**src/rtl/psram_pkg.sv**
```systemverilog
// Shared constants and types for the PSRAM transfer engine.
// PSRAM_OCTAL_EN selects an 8-lane bus; the default build is quad (4 lanes).
package psram_pkg;

  localparam logic [7:0] PSRAM_CMD_QWR = 8'h38;
  localparam logic [7:0] PSRAM_CMD_QRD = 8'hEB;

`ifdef PSRAM_OCTAL_EN
  localparam int LANES = 8;
`else
  localparam int LANES = 4;
`endif

  localparam int CMD_PERIODS  = 8 / LANES;
  localparam int DATA_PERIODS = 32 / LANES;
  localparam logic [7:0] LANE_MASK = 8'((1 << LANES) - 1);
  localparam logic [19:0] DIV_MIN = 20'd2;

  typedef enum logic [2:0] {
    ST_IDLE,
    ST_CMD,
    ST_ADDR,
    ST_DUMMY,
    ST_DATA,
    ST_DONE
  } state_e;

  // Address bits are rounded up to whole SCK periods; the extra bits go out as leading zeros.
  function automatic int addrPeriods(input int addrWidth);
    return (addrWidth + LANES - 1) / LANES;
  endfunction

  function automatic logic [19:0] clampDiv(input logic [19:0] pscr);
    return (pscr < DIV_MIN) ? DIV_MIN : pscr;
  endfunction

endpackage

```
**src/rtl/psram_clkgen.sv**
```systemverilog
// SCK generator: period div_i clk cycles, low for floor(div_i/2) cycles, then high.
// rise_o marks the first high cycle, fall_o the last cycle before the counter wraps.
module psram_clkgen (
  input  logic        clk_i,
  input  logic        rst_n_i,
  input  logic        en_i,
  input  logic [19:0] div_i,
  output logic        sck_o,
  output logic        rise_o,
  output logic        fall_o
);

  logic [19:0] cnt_q, cnt_d;
  logic [19:0] half;

  assign half   = div_i >> 1;
  assign rise_o = en_i && (cnt_q == half);
  assign fall_o = en_i && (cnt_q == div_i - 20'd1);
  assign sck_o  = en_i && (cnt_q >= half);

  always_comb begin
    cnt_d = cnt_q;
    if (!en_i || fall_o) begin
      cnt_d = '0;
    end else begin
      cnt_d = cnt_q + 20'd1;
    end
  end

  always_ff @(posedge clk_i or negedge rst_n_i) begin
    if (!rst_n_i) begin
      cnt_q <= '0;
    end else begin
      cnt_q <= cnt_d;
    end
  end

endmodule

```
**src/rtl/psram_xfer.sv**
```systemverilog
// PSRAM quad/octal SPI transfer engine moving one 32-bit word per request.
// Define PSRAM_OCTAL_EN for an 8-lane bus; the default build drives 4 lanes.
module psram_xfer #(
  parameter int ADDR_WIDTH = 24
) (
  input  logic                  clk_i,
  input  logic                  rst_n_i,
  input  logic [19:0]           pscr_i,
  input  logic [4:0]            dummy_i,
  input  logic                  req_valid_i,
  output logic                  req_ready_o,
  input  logic                  req_we_i,
  input  logic [ADDR_WIDTH-1:0] req_addr_i,
  input  logic [31:0]           req_wdata_i,
  output logic                  rsp_valid_o,
  output logic [31:0]           rsp_rdata_o,
  output logic                  busy_o,
  output logic                  psram_sck_o,
  output logic                  psram_ce_o,
  output logic [7:0]            psram_io_en_o,
  output logic [7:0]            psram_io_out_o,
  input  logic [7:0]            psram_io_in_i
);

  import psram_pkg::*;

  localparam int ADDR_PERIODS = addrPeriods(ADDR_WIDTH);
  localparam int ADDR_BITS    = ADDR_PERIODS * LANES;
  localparam int SHIFT_W      = 8 + ADDR_BITS + 32;

  localparam logic [7:0] CMD_LAST  = 8'(CMD_PERIODS - 1);
  localparam logic [7:0] ADDR_LAST = 8'(ADDR_PERIODS - 1);
  localparam logic [7:0] DATA_LAST = 8'(DATA_PERIODS - 1);

  state_e             state_q, state_d;
  logic               we_q, we_d;
  logic [19:0]        div_q, div_d;
  logic [4:0]         dummy_q, dummy_d;
  logic [7:0]         perCnt_q, perCnt_d;
  logic [SHIFT_W-1:0] shift_q, shift_d;
  logic [31:0]        rdAcc_q, rdAcc_d;
  logic [31:0]        rspRdata_q, rspRdata_d;
  logic               rspValid_q, rspValid_d;

  logic clkEn, sckRaw, sckRise, sckFall;
  logic frameActive, driveLanes;
  logic unusedLanes;

  assign clkEn = (state_q != ST_IDLE);

  psram_clkgen u_clkgen (
    .clk_i  (clk_i),
    .rst_n_i(rst_n_i),
    .en_i   (clkEn),
    .div_i  (div_q),
    .sck_o  (sckRaw),
    .rise_o (sckRise),
    .fall_o (sckFall)
  );

  // Command, address and write word form one shift register emptied MSB first.
  always_comb begin
    state_d    = state_q;
    we_d       = we_q;
    div_d      = div_q;
    dummy_d    = dummy_q;
    perCnt_d   = perCnt_q;
    shift_d    = shift_q;
    rdAcc_d    = rdAcc_q;
    rspRdata_d = rspRdata_q;
    rspValid_d = 1'b0;

    case (state_q)
      ST_IDLE: begin
        if (req_valid_i) begin
          we_d     = req_we_i;
          div_d    = clampDiv(pscr_i);
          dummy_d  = dummy_i;
          perCnt_d = '0;
          rdAcc_d  = '0;
          shift_d  = {req_we_i ? PSRAM_CMD_QWR : PSRAM_CMD_QRD,
                      ADDR_BITS'(req_addr_i), req_wdata_i};
          state_d  = ST_CMD;
        end
      end

      ST_CMD: begin
        if (sckFall) begin
          shift_d = shift_q << LANES;
          if (perCnt_q == CMD_LAST) begin
            perCnt_d = '0;
            state_d  = ST_ADDR;
          end else begin
            perCnt_d = perCnt_q + 8'd1;
          end
        end
      end

      ST_ADDR: begin
        if (sckFall) begin
          shift_d = shift_q << LANES;
          if (perCnt_q == ADDR_LAST) begin
            perCnt_d = '0;
            state_d  = (!we_q && dummy_q != 5'd0) ? ST_DUMMY : ST_DATA;
          end else begin
            perCnt_d = perCnt_q + 8'd1;
          end
        end
      end

      ST_DUMMY: begin
        if (sckFall) begin
          if (perCnt_q == 8'(dummy_q) - 8'd1) begin
            perCnt_d = '0;
            state_d  = ST_DATA;
          end else begin
            perCnt_d = perCnt_q + 8'd1;
          end
        end
      end

      // With a divider of 2 the last sample and the wrap share a cycle, so rdAcc_d is forwarded.
      ST_DATA: begin
        if (sckRise && !we_q) begin
          rdAcc_d = {rdAcc_q[31-LANES:0], psram_io_in_i[LANES-1:0]};
        end
        if (sckFall) begin
          shift_d = shift_q << LANES;
          if (perCnt_q == DATA_LAST) begin
            perCnt_d   = '0;
            rspValid_d = 1'b1;
            rspRdata_d = we_q ? 32'h0 : rdAcc_d;
            state_d    = ST_DONE;
          end else begin
            perCnt_d = perCnt_q + 8'd1;
          end
        end
      end

      ST_DONE: begin
        if (sckFall) begin
          state_d = ST_IDLE;
        end
      end

      default: begin
        state_d = ST_IDLE;
      end
    endcase
  end

  always_ff @(posedge clk_i or negedge rst_n_i) begin
    if (!rst_n_i) begin
      state_q    <= ST_IDLE;
      we_q       <= 1'b0;
      div_q      <= DIV_MIN;
      dummy_q    <= '0;
      perCnt_q   <= '0;
      shift_q    <= '0;
      rdAcc_q    <= '0;
      rspRdata_q <= '0;
      rspValid_q <= 1'b0;
    end else begin
      state_q    <= state_d;
      we_q       <= we_d;
      div_q      <= div_d;
      dummy_q    <= dummy_d;
      perCnt_q   <= perCnt_d;
      shift_q    <= shift_d;
      rdAcc_q    <= rdAcc_d;
      rspRdata_q <= rspRdata_d;
      rspValid_q <= rspValid_d;
    end
  end

  // SCK is held low in DONE so CE-high time never carries clock edges.
  assign frameActive = state_q inside {ST_CMD, ST_ADDR, ST_DUMMY, ST_DATA};
  assign driveLanes  = (state_q inside {ST_CMD, ST_ADDR}) || (state_q == ST_DATA && we_q);

  assign req_ready_o    = (state_q == ST_IDLE);
  assign busy_o         = (state_q != ST_IDLE);
  assign rsp_valid_o    = rspValid_q;
  assign rsp_rdata_o    = rspRdata_q;
  assign psram_sck_o    = sckRaw && frameActive;
  assign psram_ce_o     = !frameActive;
  assign psram_io_en_o  = driveLanes ? LANE_MASK : 8'h00;
  assign psram_io_out_o = driveLanes ? 8'(shift_q[SHIFT_W-1 -: LANES]) : 8'h00;

  assign unusedLanes = ^(psram_io_in_i & ~LANE_MASK);

endmodule

```
**config.mk**
```make
export PLATFORM = ihp-sg13g2
export DESIGN_NAME = psram_xfer
export DESIGN_NICKNAME = d
export VERILOG_FILES = /design/src/rtl/psram_pkg.sv /design/src/rtl/psram_clkgen.sv /design/src/rtl/psram_xfer.sv
export SDC_FILE = /design/constraint.sdc
export NUM_CORES = 1
export LEC_CHECK = 0
export BUFFER_PORTS_ARGS = -buffer_cell sg13g2_buf_2
export CAP_MARGIN = 10
export CORE_MARGIN = 24
export CORE_UTILIZATION = 64
export CTS_BUF_LIST = sg13g2_buf_8
export DETAILED_ROUTE_END_ITERATION = 10
export PLACE_DENSITY = 0.89
export SYNTH_ARGS = -nofsm -noshare
export SYNTH_HDL_FRONTEND = slang
export SYNTH_SLANG_ARGS = --single-unit
```
**constraint.sdc**
```tcl
create_clock -name clk_i -period 5.6 [get_ports clk_i]
set_clock_uncertainty 0.2 [all_clocks]
set_input_delay 1.68 -clock clk_i [delete_from_list [all_inputs] [get_ports clk_i]]
set_output_delay 1.68 -clock clk_i [all_outputs]
set_load 0.02 [all_outputs]
```
# Word level (Yosys, flattened, before mapping)
# Cells that the tools add are included.
dict set report totals {
  wordCells 102
  ff_bits 186
}
dict set report op_classes {
  order_cmp 2
  n_reduce_logical 27
  n_addsub 4
  n_eq_ne 22
  mux 37
}
# cell n
set op_table {}
lappend op_table {{$mux 64} 2}
lappend op_table {{$pmux 64 s2} 1}
lappend op_table {{$mux 32} 3}
lappend op_table {{$mux 8} 10}
lappend op_table {{$pmux 32 s2} 1}
lappend op_table {{$mux 20} 2}
lappend op_table {{$pmux 8 s5} 1}
lappend op_table {{$mux 3} 11}
lappend op_table {{$add 20x1->20 const B} 1}
lappend op_table {{$eq 20x19->1} 1}
lappend op_table {{$eq 20x20->1} 1}
lappend op_table {{$ge 20x19->1} 1}
lappend op_table {{$lt 20x2->1 const B} 1}
lappend op_table {{$sub 20x1->20 const B} 1}
lappend op_table {{$pmux 3 s6} 1}
lappend op_table {{$eq 8x3->1 const B} 2}
lappend op_table {{$ne 2x1->1 const B} 6}
lappend op_table {{$ne 2x2->1 const B} 5}
lappend op_table {{$reduce_and 10->1} 1}
lappend op_table {{$reduce_bool 5->1} 2}
lappend op_table {{$add 8x1->8 const B} 1}
lappend op_table {{$eq 8x1->1 const B} 1}
lappend op_table {{$eq 8x8->1} 1}
lappend op_table {{$mux 4} 2}
lappend op_table {{16 further kinds} 33}

# Depth between registers and ports, before layout
# Gate-level depths: netlist of the first run.
dict set report logic_depth {
  word_depth 6
  mapped_depth 15
}

# Hierarchy
# Synthesis of the first run repeated with hierarchy kept, for this count alone.
dict set report unflattened {
  cells_unflattened 1164
  hier_area_um2 18435.8
}
# mod cells_per_inst area_per_inst_um2 seq_area_each_um2 n_inst
set by_module_without_submodules {}
lappend by_module_without_submodules {psram_xfer 892 14803.5 8132.1 1}
lappend by_module_without_submodules {psram_clkgen 272 3632.3 979.8 1}

# Worst setup path after synthesis of the first run
# No wires, ideal clock.
dict set report synth_path {
  path_type {flip-flop to output port}
  startpoint {register u_clkgen.cnt_q[17]}
  endpoint {output port psram_sck_o}
  stages_incl_launch_ff 8
  n_path_buf 1
  arrival_ns 1.036
  t_required_ns 3.720
  path_slack_ns 2.684
  path_cell_list {dfrbpq_1 -> buf_4 -> xor2_1 -> nor4_1 -> nand4_1 -> nor4_1 -> o21ai_1 -> o21ai_1}
}
dict set report synth_between {
  elab_chain_cells 3
}
# item line
set synth_lines {}
lappend synth_lines {{start: declaration} psram_clkgen.sv:13} ;# logic [19:0] cnt_q, cnt_d;
lappend synth_lines {{start signal: assignment} psram_clkgen.sv:34} ;# cnt_q <= cnt_d;
lappend synth_lines {{$ge 20x19->1} psram_clkgen.sv:19} ;# assign sck_o = en_i && (cnt_q >= half);
lappend synth_lines {{$logic_and 1x1->1} psram_clkgen.sv:19}
lappend synth_lines {{$logic_and 1x1->1} psram_xfer.sv:184} ;# assign psram_sck_o = sckRaw && frameActive;
lappend synth_lines {{end: declaration} psram_xfer.sv:18} ;# output logic psram_sck_o,
# Every way passes these cells.

# Worst setup path after layout of the first run
# Ends and elaborated chain as after synthesis.

==> reports/metrics.csv, run 1 <==
stage,metric,value,unit
sta,FMAX,0.2819,GHz
clocking,CTS Buf Count,49,
status,failing checks,max-fanout violations,
clocking,post-CTS setup buffers,0,
sta,period utilization,0.6334,
cells_and_area,Final Net Count,1334,
power,Static Leak,0.6826,uW
routing,remaining antenna violation count,0,
die,Die Width,221.5,microns
sta,Setup TNS,0,ps
global_routing,antenna violations before repair,0,
die,Site Rows,45,
worst_setup_path,"CP delay by family, top",simple AND/OR/NAND/NOR gates,
synthesis,yosys warns,1,
synthesis,Syn Area/Cell,18.04,sq um
die,Die H,221.5,microns
clocking,CTS tree,done,
routing,WL Metal4,1.131,mm
worst_setup_path,CP peak stage delay,250,ps
sta,Final WS setup,2053,ps
die,Initial Util,0.6536,
global_routing,first-pass GRT wire length,54.72,mm
clocking,# H-tree levels,5,
worst_setup_path,crit path DAT,1670,ps
routing,DR vias,7961,
routing,WL per Instance,28.27,microns
cells_and_area,area of the multi-input gates,0.008704,sq mm
flow_run,max_cap viols,0,
routing,Highest Signal Layer,Metal5,
min_path,HP Class,register to register,
sta,Max Slew Vio Count,0,
routing,Via density,6.394,
worst_setup_path,Critical Setup Path Class,register to primary output,
worst_setup_path,Critical Path Fanout Max,6,
sta,Period minus WS final,3547,ps
die,Core ar.,0.02947,sq mm
placed_design,gpl congestion,0.5443,
clocking,clk slew on worst S/H paths,30,ps
worst_setup_path,critical-path cell list,xor2_1 > nor4_1 > nand4_1 > nor4_1 > o21ai_1 > o21ai_1 > buf_2,
worst_setup_path,Crit-path slowest cell,dfrbpq_1,
global_routing,pin count of the biggest net entering global routing,17,
sta,Slew HR,0.8249,
clocking,clock sink total,186,
die,Well-Tap Cells,0,
cells_and_area,# diodes,0,
sta,Final Hold Vio Count,0,
routing,drt first pass iters,4,
sta,RSZ-0062 raised after global routing,no,
worst_setup_path,CP Capture Type,primary output,
sta,final setup violating endpoints,0,
synthesis,Netlist cell types,35,
placed_design,Port Buffer Count,133,
worst_setup_path,worst path bufs/invs,1,
clocking,CTS Root Cell,buf_8,
global_routing,grt ovf,0,
routing,DRC violations left,0,
cells_and_area,register area,0.009112,sq mm
clocking,Resize count post-CTS,0,
synthesis,sequential fraction of the synthesis area,0.4730,
cells_and_area,Syn-to-layout area delta,9.390,%
clocking,CTS hold repair buffers,0,
synthesis,Netlist Area Pre-Place,0.01926,sq mm
global_routing,GRT Overall Usage,0.09447,
worst_setup_path,startpoint types,register,
cells_and_area,Fill cells,1209,
power,VDD IR-drop max,0.003320,V
sta,final hold slack,92.56,ps
synthesis,gate count after technology mapping,1068,
routing,Metal3 wire len,15.09,mm
clocking,Clock Path Buffers,3,
cells_and_area,Finished Layout Cells,1245,
global_routing,number of global-route vias before repair,8158,
status,outcome,finished with violations,
cells_and_area,share of cells above drive strength 1,0.1534,
worst_setup_path,Worst Path Required,3720,ps
routing,Routed Metal2 length,18.95,mm
clocking,worst-skew pair later-pin latency,300,ps
cells_and_area,most frequent cells in the layout,"dfrbpq_1 (186), mux2_1 (174), nand2_1 (150)",
placed_design,Inst Count DP,1190,
routing,DR iter-0 viols,445,
cells_and_area,"most common cell after layout, fill and taps aside",dfrbpq_1,
power,pwr/cell area,207.2,mW/mm^2
die,Ports,146,
sta,Least-Margin Pin Slew,439.0,ps
placed_design,dpl ws,2148,ps
die,full die area,0.04906,sq mm
placed_design,post-detail-place hpwl,27.14,mm
synthesis,Yosys reg bits,186,
routing,Total Wirelength,35.19,mm
sta,max-fanout violation count,1,
## cells by family (layout without fill, tap and decap cells)
group / Yosys count / in the layout / share of synthesized area
AND/OR/NAND/NOR: 415 / 415 / 0.1889
flip-flops: 186 / 186 / 0.4730
multiplexers: 174 / 174 / 0.1639
buffers and inverters: 134 / 304 / 0.07479
AO/OA/AOI/OAI: 112 / 112 / 0.06431
XOR/XNOR: 46 / 46 / 0.03466
other: 1 / 8 / 0.0003768
## routing by layer
metal,global-route usage,vias to the layer above
Metal5,0,-
Metal3,0.1430,200
Metal1,-,4143
Metal4,0.001713,4
Metal2,0.2445,3614
## worst paths after layout
path                               startpoint     endpoint  slack (ps)  cells after the start
max                        u_clkgen.cnt_q[17]  psram_sck_o        2050                      7
min                               rdAcc_q[29]  rdAcc_q[29]          90                      2
max reg2reg                        state_q[2]  shift_q[18]        2440                     12
min reg2reg                       rdAcc_q[29]  rdAcc_q[29]          90                      2
max in group asynchronous             rst_n_i     div_q[6]        2850                      5
min in group asynchronous             rst_n_i  rdAcc_q[25]        1400                      1
## worst register-to-register path, stage by stage (launching register included)
cell and delay (ps):
dfrbpq_1 280, inv_2 110, nand2_1 140, inv_2 130
nor4_1 260, nand4_1 220, nor4_2 120, nand3_1 310
o21ai_1 330, buf_1 210, buf_1 230, buf_1 270
mux2_1 220
## Yosys cell counts
library cell	count	area [sq um]
nor4_2	4	87.09
mux2_1	174	3157
or2_1	9	81.65
and2_1	15	136.1
inv_1	21	114.3
nor4_1	23	250.4
nor2b_1	30	272.2
nand3_1	21	190.5
nand4_1	13	141.5
a21o_1	45	571.5
or3_1	3	38.10
a22oi_1	9	97.64
buf_4	13	188.7
tielo	1	7.258
a221oi_1	8	116.1
o21ai_1	37	335.7
buf_2	17	154.2
and4_1	7	101.6
nor3_2	2	32.66
a21oi_1	13	117.9
inv_2	2	14.52
buf_16	4	181.4
buf_1	63	457.2
nand3b_1	5	63.50
xnor2_1	24	348.4
nor2_1	51	370.1
or4_1	6	87.09
and3_1	2	25.40
dfrbpq_1	186	9112
buf_8	14	330.2
nand2b_1	22	199.6
xor2_1	22	319.3
nand2_1	150	1089
nor2_2	1	10.89
nor3_1	51	462.7
## state kept, by name, indices dropped and copies added, names as in the netlist
register,count
div_q,20
we_q,1
perCnt_q,8
rsp_rdata_o,32
rdAcc_q,32
shift_q,64
state_q,3
u_clkgen.cnt_q,20
dummy_q,5
rsp_valid_o,1
## where the power goes
part	internal (uW)	total [uW]	switching, uW
Sequential	2310	2530	219
Clock	644	1020	374
Combinational	460	820	360
## layout make-up
| cell class | count | share of cell area |
|---|---|---|
| clock inverters | 6 | 0.001550 |
| clock buffers | 49 | 0.05485 |
| flip-flops and latches | 186 | 0.4324 |
| tie cells | 8 | 0.002755 |
| repair buffers | 226 | 0.08929 |
| multi-input cells | 747 | 0.4130 |
| inverters | 23 | 0.006113 |
## per-stage QoR
stage	utilization	power [uW]	cell area, sq um
floorplan	-	3189	19310
global route	0.7149	4530	21070
finish	0.7149	4367	21070
CTS	0.7149	4363	21070
global placement	0.6746	3288	19880
detailed placement	0.6746	3341	19880
No activity file was read; power rests on OpenSTA's default activity.
==> run 2, diff against run 1 <==
--- a/config.mk
+++ b/config.mk
@@ -8,10 +8,10 @@
 export BUFFER_PORTS_ARGS = -buffer_cell sg13g2_buf_2
 export CAP_MARGIN = 10
 export CORE_MARGIN = 24
-export CORE_UTILIZATION = 64
+export CORE_UTILIZATION = 54
 export CTS_BUF_LIST = sg13g2_buf_8
 export DETAILED_ROUTE_END_ITERATION = 10
-export PLACE_DENSITY = 0.89
+export PLACE_DENSITY = 0.8
 export SYNTH_ARGS = -nofsm -noshare
 export SYNTH_HDL_FRONTEND = slang
 export SYNTH_SLANG_ARGS = --single-unit
==> constraint.sdc (replaced) <==
create_clock -name clk_i -period 3 [get_ports clk_i]
set_clock_uncertainty 0.2 [all_clocks]
set_input_delay 0.9 -clock clk_i [delete_from_list [all_inputs] [get_ports clk_i]]
set_output_delay 0.9 -clock clk_i [all_outputs]
set_load 0.02 [all_outputs]
==> reports/metrics.csv, run 2 (synthesis results as in run 1) <==
stage,metric,value,unit
global_routing,antenna violations before repair,0,
power,Tot Pwr,8112,uW
clocking,CTS Buf Count,49,
cells_and_area,# diodes,0,
flow_run,max_cap viols,0,
die,Die Width,236.9,microns
sta,FMAX,0.3631,GHz
routing,DRC violations left,0,
worst_setup_path,Critical path destination,rsp_rdata_o[9],
min_path,HP Class,register to register,
die,full die area,0.05611,sq mm
clocking,clock sink total,186,
routing,drt first pass iters,4,
routing,remaining antenna violation count,0,
die,Initial Util,0.5513,
routing,DR vias,7897,
placed_design,gpl congestion,0.5217,
routing,Total Wirelength,34.92,mm
worst_setup_path,R2R Path End,rsp_rdata_o[9],
global_routing,first-pass GRT wire length,55.38,mm
cells_and_area,"most common cell after layout, fill and taps aside",dfrbpq_1,
worst_setup_path,r2r setup slk,250,ps
cells_and_area,Top reg by flops,shift_q,
worst_setup_path,Worst Path Required,2980,ps
clocking,# H-tree levels,5,
routing,Via density,6.297,
cells_and_area,Syn-to-layout area delta,10.00,%
worst_setup_path,CP Capture Type,register,
worst_setup_path,r2r worst-path depth,11,
sta,Final Hold Vio Count,0,
sta,final setup violating endpoints,0,
cells_and_area,number of flip-flops in the largest register,64,
global_routing,pin count of the biggest net entering global routing,17,
die,Die H,236.9,microns
sta,Slew HR,0.8130,
routing,DR iter-0 viols,497,
routing,WL per Instance,27.85,microns
clocking,CTS Root Cell,buf_8,
clocking,worst-skew pair later-pin latency,310,ps
worst_setup_path,Critical Setup Path Class,register to register,
worst_setup_path,reg-to-reg startpoint,div_q[1],
worst_setup_path,Critical Path Source,div_q[1],
clocking,clk slew on worst S/H paths,30,ps
die,Core ar.,0.03494,sq mm
cells_and_area,Finished Layout Cells,1254,
sta,Least-Margin Pin Slew,468.8,ps
global_routing,grt ovf,0,
sta,max-fanout violation count,1,
status,failing checks,max-fanout violations,
worst_setup_path,crit path DAT,2740,ps
worst_setup_path,startpoint types,register,
die,Ports,146,
placed_design,Inst Count DP,1197,
power,Static Leak,0.9947,uW
global_routing,number of global-route vias before repair,8433,
cells_and_area,Final Net Count,1343,
sta,RSZ-0062 raised after global routing,no,
sta,Max Slew Vio Count,0,
cells_and_area,final instance area,0.02119,sq mm
placed_design,Port Buffer Count,133,
cells_and_area,share of cells above drive strength 1,0.1619,
power,VDD IR-drop max,0.007977,V
die,Well-Tap Cells,0,
placed_design,placed cell areas,0.01997,sq mm
power,pwr/cell area,382.8,mW/mm^2
global_routing,GRT Overall Usage,0.08352,
status,outcome,finished with violations,
placed_design,post-detail-place hpwl,27.33,mm
die,Site Rows,49,
clocking,CTS tree,done,
worst_setup_path,Critical Path Fanout Max,8,
sta,Period minus WS final,2754,ps
clocking,Clock Path Buffers,3,
sta,period utilization,0.9179,
sta,Setup TNS,0,ps
cells_and_area,most frequent cells in the layout,"dfrbpq_1 (186), mux2_1 (174), nand2_1 (150)",
-- run 2: cell types whose count changed in the layout (fill, tap and decap cells not counted), sizes merged --
cell  change
buf       +9
-- run 2: power breakdown --
part           total, uW  internal (uW)  switching [uW]
registers           4720           4310             410
clock network       1910           1200             703
logic               1490            861             625
total               8110           6370            1740
-- run 2: routing by layer --
layer | up-vias | global-route usage | routed length (microns)
Metal3 | 142 | 0.1314 | 15200
Metal4 | 2 | 0.001254 | 754
Metal1 | 4165 | - | -
Metal2 | 3588 | 0.2098 | 18950
Metal5 | - | 0 | 11
-- run 2: how the worst min path moves through the flow --
stage                start           to  slack (ps)  cells past startpoint
5_1_grt        rdAcc_q[29]  rdAcc_q[29]         110                      2
3_3_place_gp   rdAcc_q[31]  rdAcc_q[31]          80                      2
4_1_cts        rdAcc_q[30]  rdAcc_q[30]          90                      2
6_report       rdAcc_q[30]  rdAcc_q[30]          90                      2
2_1_floorplan  rdAcc_q[28]  rdAcc_q[28]          70                      2
3_5_place_dp   rdAcc_q[28]  rdAcc_q[28]          80                      2
-- run 2: area by class of cell --
class	count	area, sq um
fill	1752	13750
sequential	186	9112
multi-input combinational	747	8715
timing repair buffer	235	1989
clock buffer	49	1156
inverter	23	128.8
tie	8	58.06
clock inverter	6	32.66
-- run 2: per-stage QoR --
step | setup slack (ps) | util | hold WS, ps
floorplan | 863.9 | - | 65.66
global placement | 197.4 | 0.5717 | 78.04
detailed placement | 140.4 | 0.5717 | 82.79
CTS | 89.62 | 0.6057 | 94.09
global route | 57.50 | 0.6065 | 109.4
finish | 246.2 | 0.6065 | 89.73
-- run 2: critical path, cell delays in order (launching register included) --
cell and delay, ps:
dfrbpq_1 260, nand2b_1 250, nor4_2 280, nand3b_1 150
xnor2_1 170, nor3_2 150, nand4_1 360, buf_1 240
buf_1 170, buf_1 160, nor3_1 150, a21o_1 110
-- run 2: repair_timing --
item,4_1_cts,5_1_grt
gates resized for setup,0,1
setup buffers,0,2
endpoints found under the setup margin,0,24
hold endpoints to repair,0,0
hold buffers,0,0
==> run 3, diff against run 2 <==
--- a/config.mk
+++ b/config.mk
@@ -7,6 +7,7 @@
 export LEC_CHECK = 0
 export BUFFER_PORTS_ARGS = -buffer_cell sg13g2_buf_2
 export CAP_MARGIN = 10
+export CORE_ASPECT_RATIO = 1.75
 export CORE_MARGIN = 24
 export CORE_UTILIZATION = 54
 export CTS_BUF_LIST = sg13g2_buf_8
==> reports/metrics.csv, run 3 (synthesis results as in run 1) <==
stage,metric,value,unit
status,outcome,finished with violations,
status,failing checks,max-fanout violations,
cells_and_area,Final Net Count,1347,
sta,period utilization,0.9356,
power,VDD IR-drop max,0.004776,V
die,Site Rows,65,
placed_design,gpl congestion,0.5397,
cells_and_area,final instance area,0.02119,sq mm
die,Die Width,190.8,microns
cells_and_area,number of flip-flops in the largest register,64,
die,Initial Util,0.5500,
global_routing,GRT Overall Usage,0.08427,
power,Static Leak,1.007,uW
clocking,CTS hold repair buffers,0,
clocking,# H-tree levels,5,
die,full die area,0.05682,sq mm
placed_design,post-detail-place hpwl,28.25,mm
global_routing,first-pass GRT wire length,55.29,mm
cells_and_area,Util after Layout,0.6049,
sta,Setup TNS,0,ps
flow_run,max_cap viols,0,
placed_design,placed cell areas,0.02000,sq mm
clocking,CTS tree,done,
sta,max-fanout violation count,1,
worst_setup_path,r2r setup slk,330,ps
worst_setup_path,startpoint types,register,
clocking,Resize count post-CTS,0,
global_routing,grt ovf,0,
routing,Total Wirelength,35.87,mm
sta,Least-Margin Pin Slew,459.7,ps
cells_and_area,"most common cell after layout, fill and taps aside",dfrbpq_1,
cells_and_area,# diodes,0,
clocking,clk slew on worst S/H paths,30,ps
global_routing,number of global-route vias before repair,7972,
routing,remaining antenna violation count,0,
global_routing,antenna violations before repair,0,
worst_setup_path,Worst Path Required,1900,ps
die,Well-Tap Cells,0,
placed_design,Port Buffer Count,133,
die,Die H,297.9,microns
cells_and_area,most frequent cells in the layout,"dfrbpq_1 (186), mux2_1 (174), nand2_1 (150)",
routing,WL per Instance,28.52,microns
routing,drt first pass iters,5,
sta,Final Hold Vio Count,0,
power,pwr/cell area,385.5,mW/mm^2
global_routing,pin count of the biggest net entering global routing,17,
routing,DRC violations left,0,
routing,DR iter-0 viols,525,
routing,Via density,6.386,
cells_and_area,Syn-to-layout area delta,9.984,%
sta,Max Slew Vio Count,0,
worst_setup_path,crit path DAT,1710,ps
sta,Period minus WS final,2807,ps
sta,Slew HR,0.8167,
clocking,post-CTS setup buffers,0,
clocking,CTS Buf Count,49,
sta,Final WS setup,193.3,ps
cells_and_area,Finished Layout Cells,1258,
worst_setup_path,Critical Setup Path Class,register to primary output,
sta,final setup violating endpoints,0,
placed_design,dpl ws,306.6,ps
clocking,CTS Root Cell,buf_8,
routing,DR vias,8033,
sta,RSZ-0062 raised after global routing,no,
cells_and_area,Top reg by flops,shift_q,
sta,FMAX,0.3563,GHz
clocking,clock sink total,186,
cells_and_area,share of cells above drive strength 1,0.1582,
die,Ports,146,
die,Core ar.,0.03503,sq mm
clocking,Clock Path Buffers,3,
worst_setup_path,CP Capture Type,primary output,
worst_setup_path,Critical Path Fanout Max,6,
min_path,HP Class,register to register,
clocking,worst-skew pair later-pin latency,300,ps
placed_design,Inst Count DP,1203,
cells_and_area,Fill cells,1733,
-- run 3: cell types whose count changed in the layout (fill, tap and decap cells not counted) --
cell,before,now
nor4_1,22,23
buf_1,91,98
nor4_2,5,4
buf_4,4,1
-- run 3: final timing paths --
path                            depth (start not counted)           endpoint          startpoint
worst max-delay path                                    7        psram_sck_o  u_clkgen.cnt_q[16]
worst max register to register                         11        shift_q[18]            div_q[7]
worst min register to register                          2        rdAcc_q[31]         rdAcc_q[31]
max in group asynchronous                               4  u_clkgen.cnt_q[7]             rst_n_i
worst min-delay path                                    2        rdAcc_q[31]         rdAcc_q[31]
min in group asynchronous                               2        shift_q[35]             rst_n_i
-- run 3: cell type report --
| cell class | count | area (sq um) | share of cell area |
|---|---|---|---|
| repair buffers | 239 | 1996 | 0.09420 |
| tie cells | 8 | 58.06 | 0.002740 |
| clock inverters | 6 | 32.66 | 0.001541 |
| multi-input cells | 747 | 8704 | 0.4108 |
| flip-flops and latches | 186 | 9112 | 0.4301 |
| inverters | 23 | 128.8 | 0.006080 |
| clock buffers | 49 | 1156 | 0.05455 |
-- run 3: per-layer routing --
metal	global-route usage	vias up	routed length [microns]
Metal4	0.002406	2	1681
Metal3	0.1207	234	14560
Metal5	0	-	7
Metal2	0.2252	3613	19620
Metal1	-	4184	-
-- run 3: stage by stage --
stage                     total power [uW]  hold WS, ps
after floorplan                       5953        65.66
after detailed placement              6247        87.37
final                                 8167        93.73
after global placement                6181        80.99
after CTS                             8189        95.44
after global routing                  8519        104.6
-- run 3: critical path, stage by stage, from the launching register on --
cell and delay [ps]:
dfrbpq_1 250, xor2_1 130, nor4_1 220, nand4_1 300, nor4_1 220, o21ai_1 80
o21ai_1 70, buf_2 140
-- run 3: where the power goes --
| group | internal (uW) | switching (uW) | total, uW |
|---|---|---|---|
| Clock | 1200 | 719 | 1920 |
| Sequential | 4310 | 417 | 4730 |
| Combinational | 861 | 656 | 1520 |
| Total | 6370 | 1790 | 8170 |
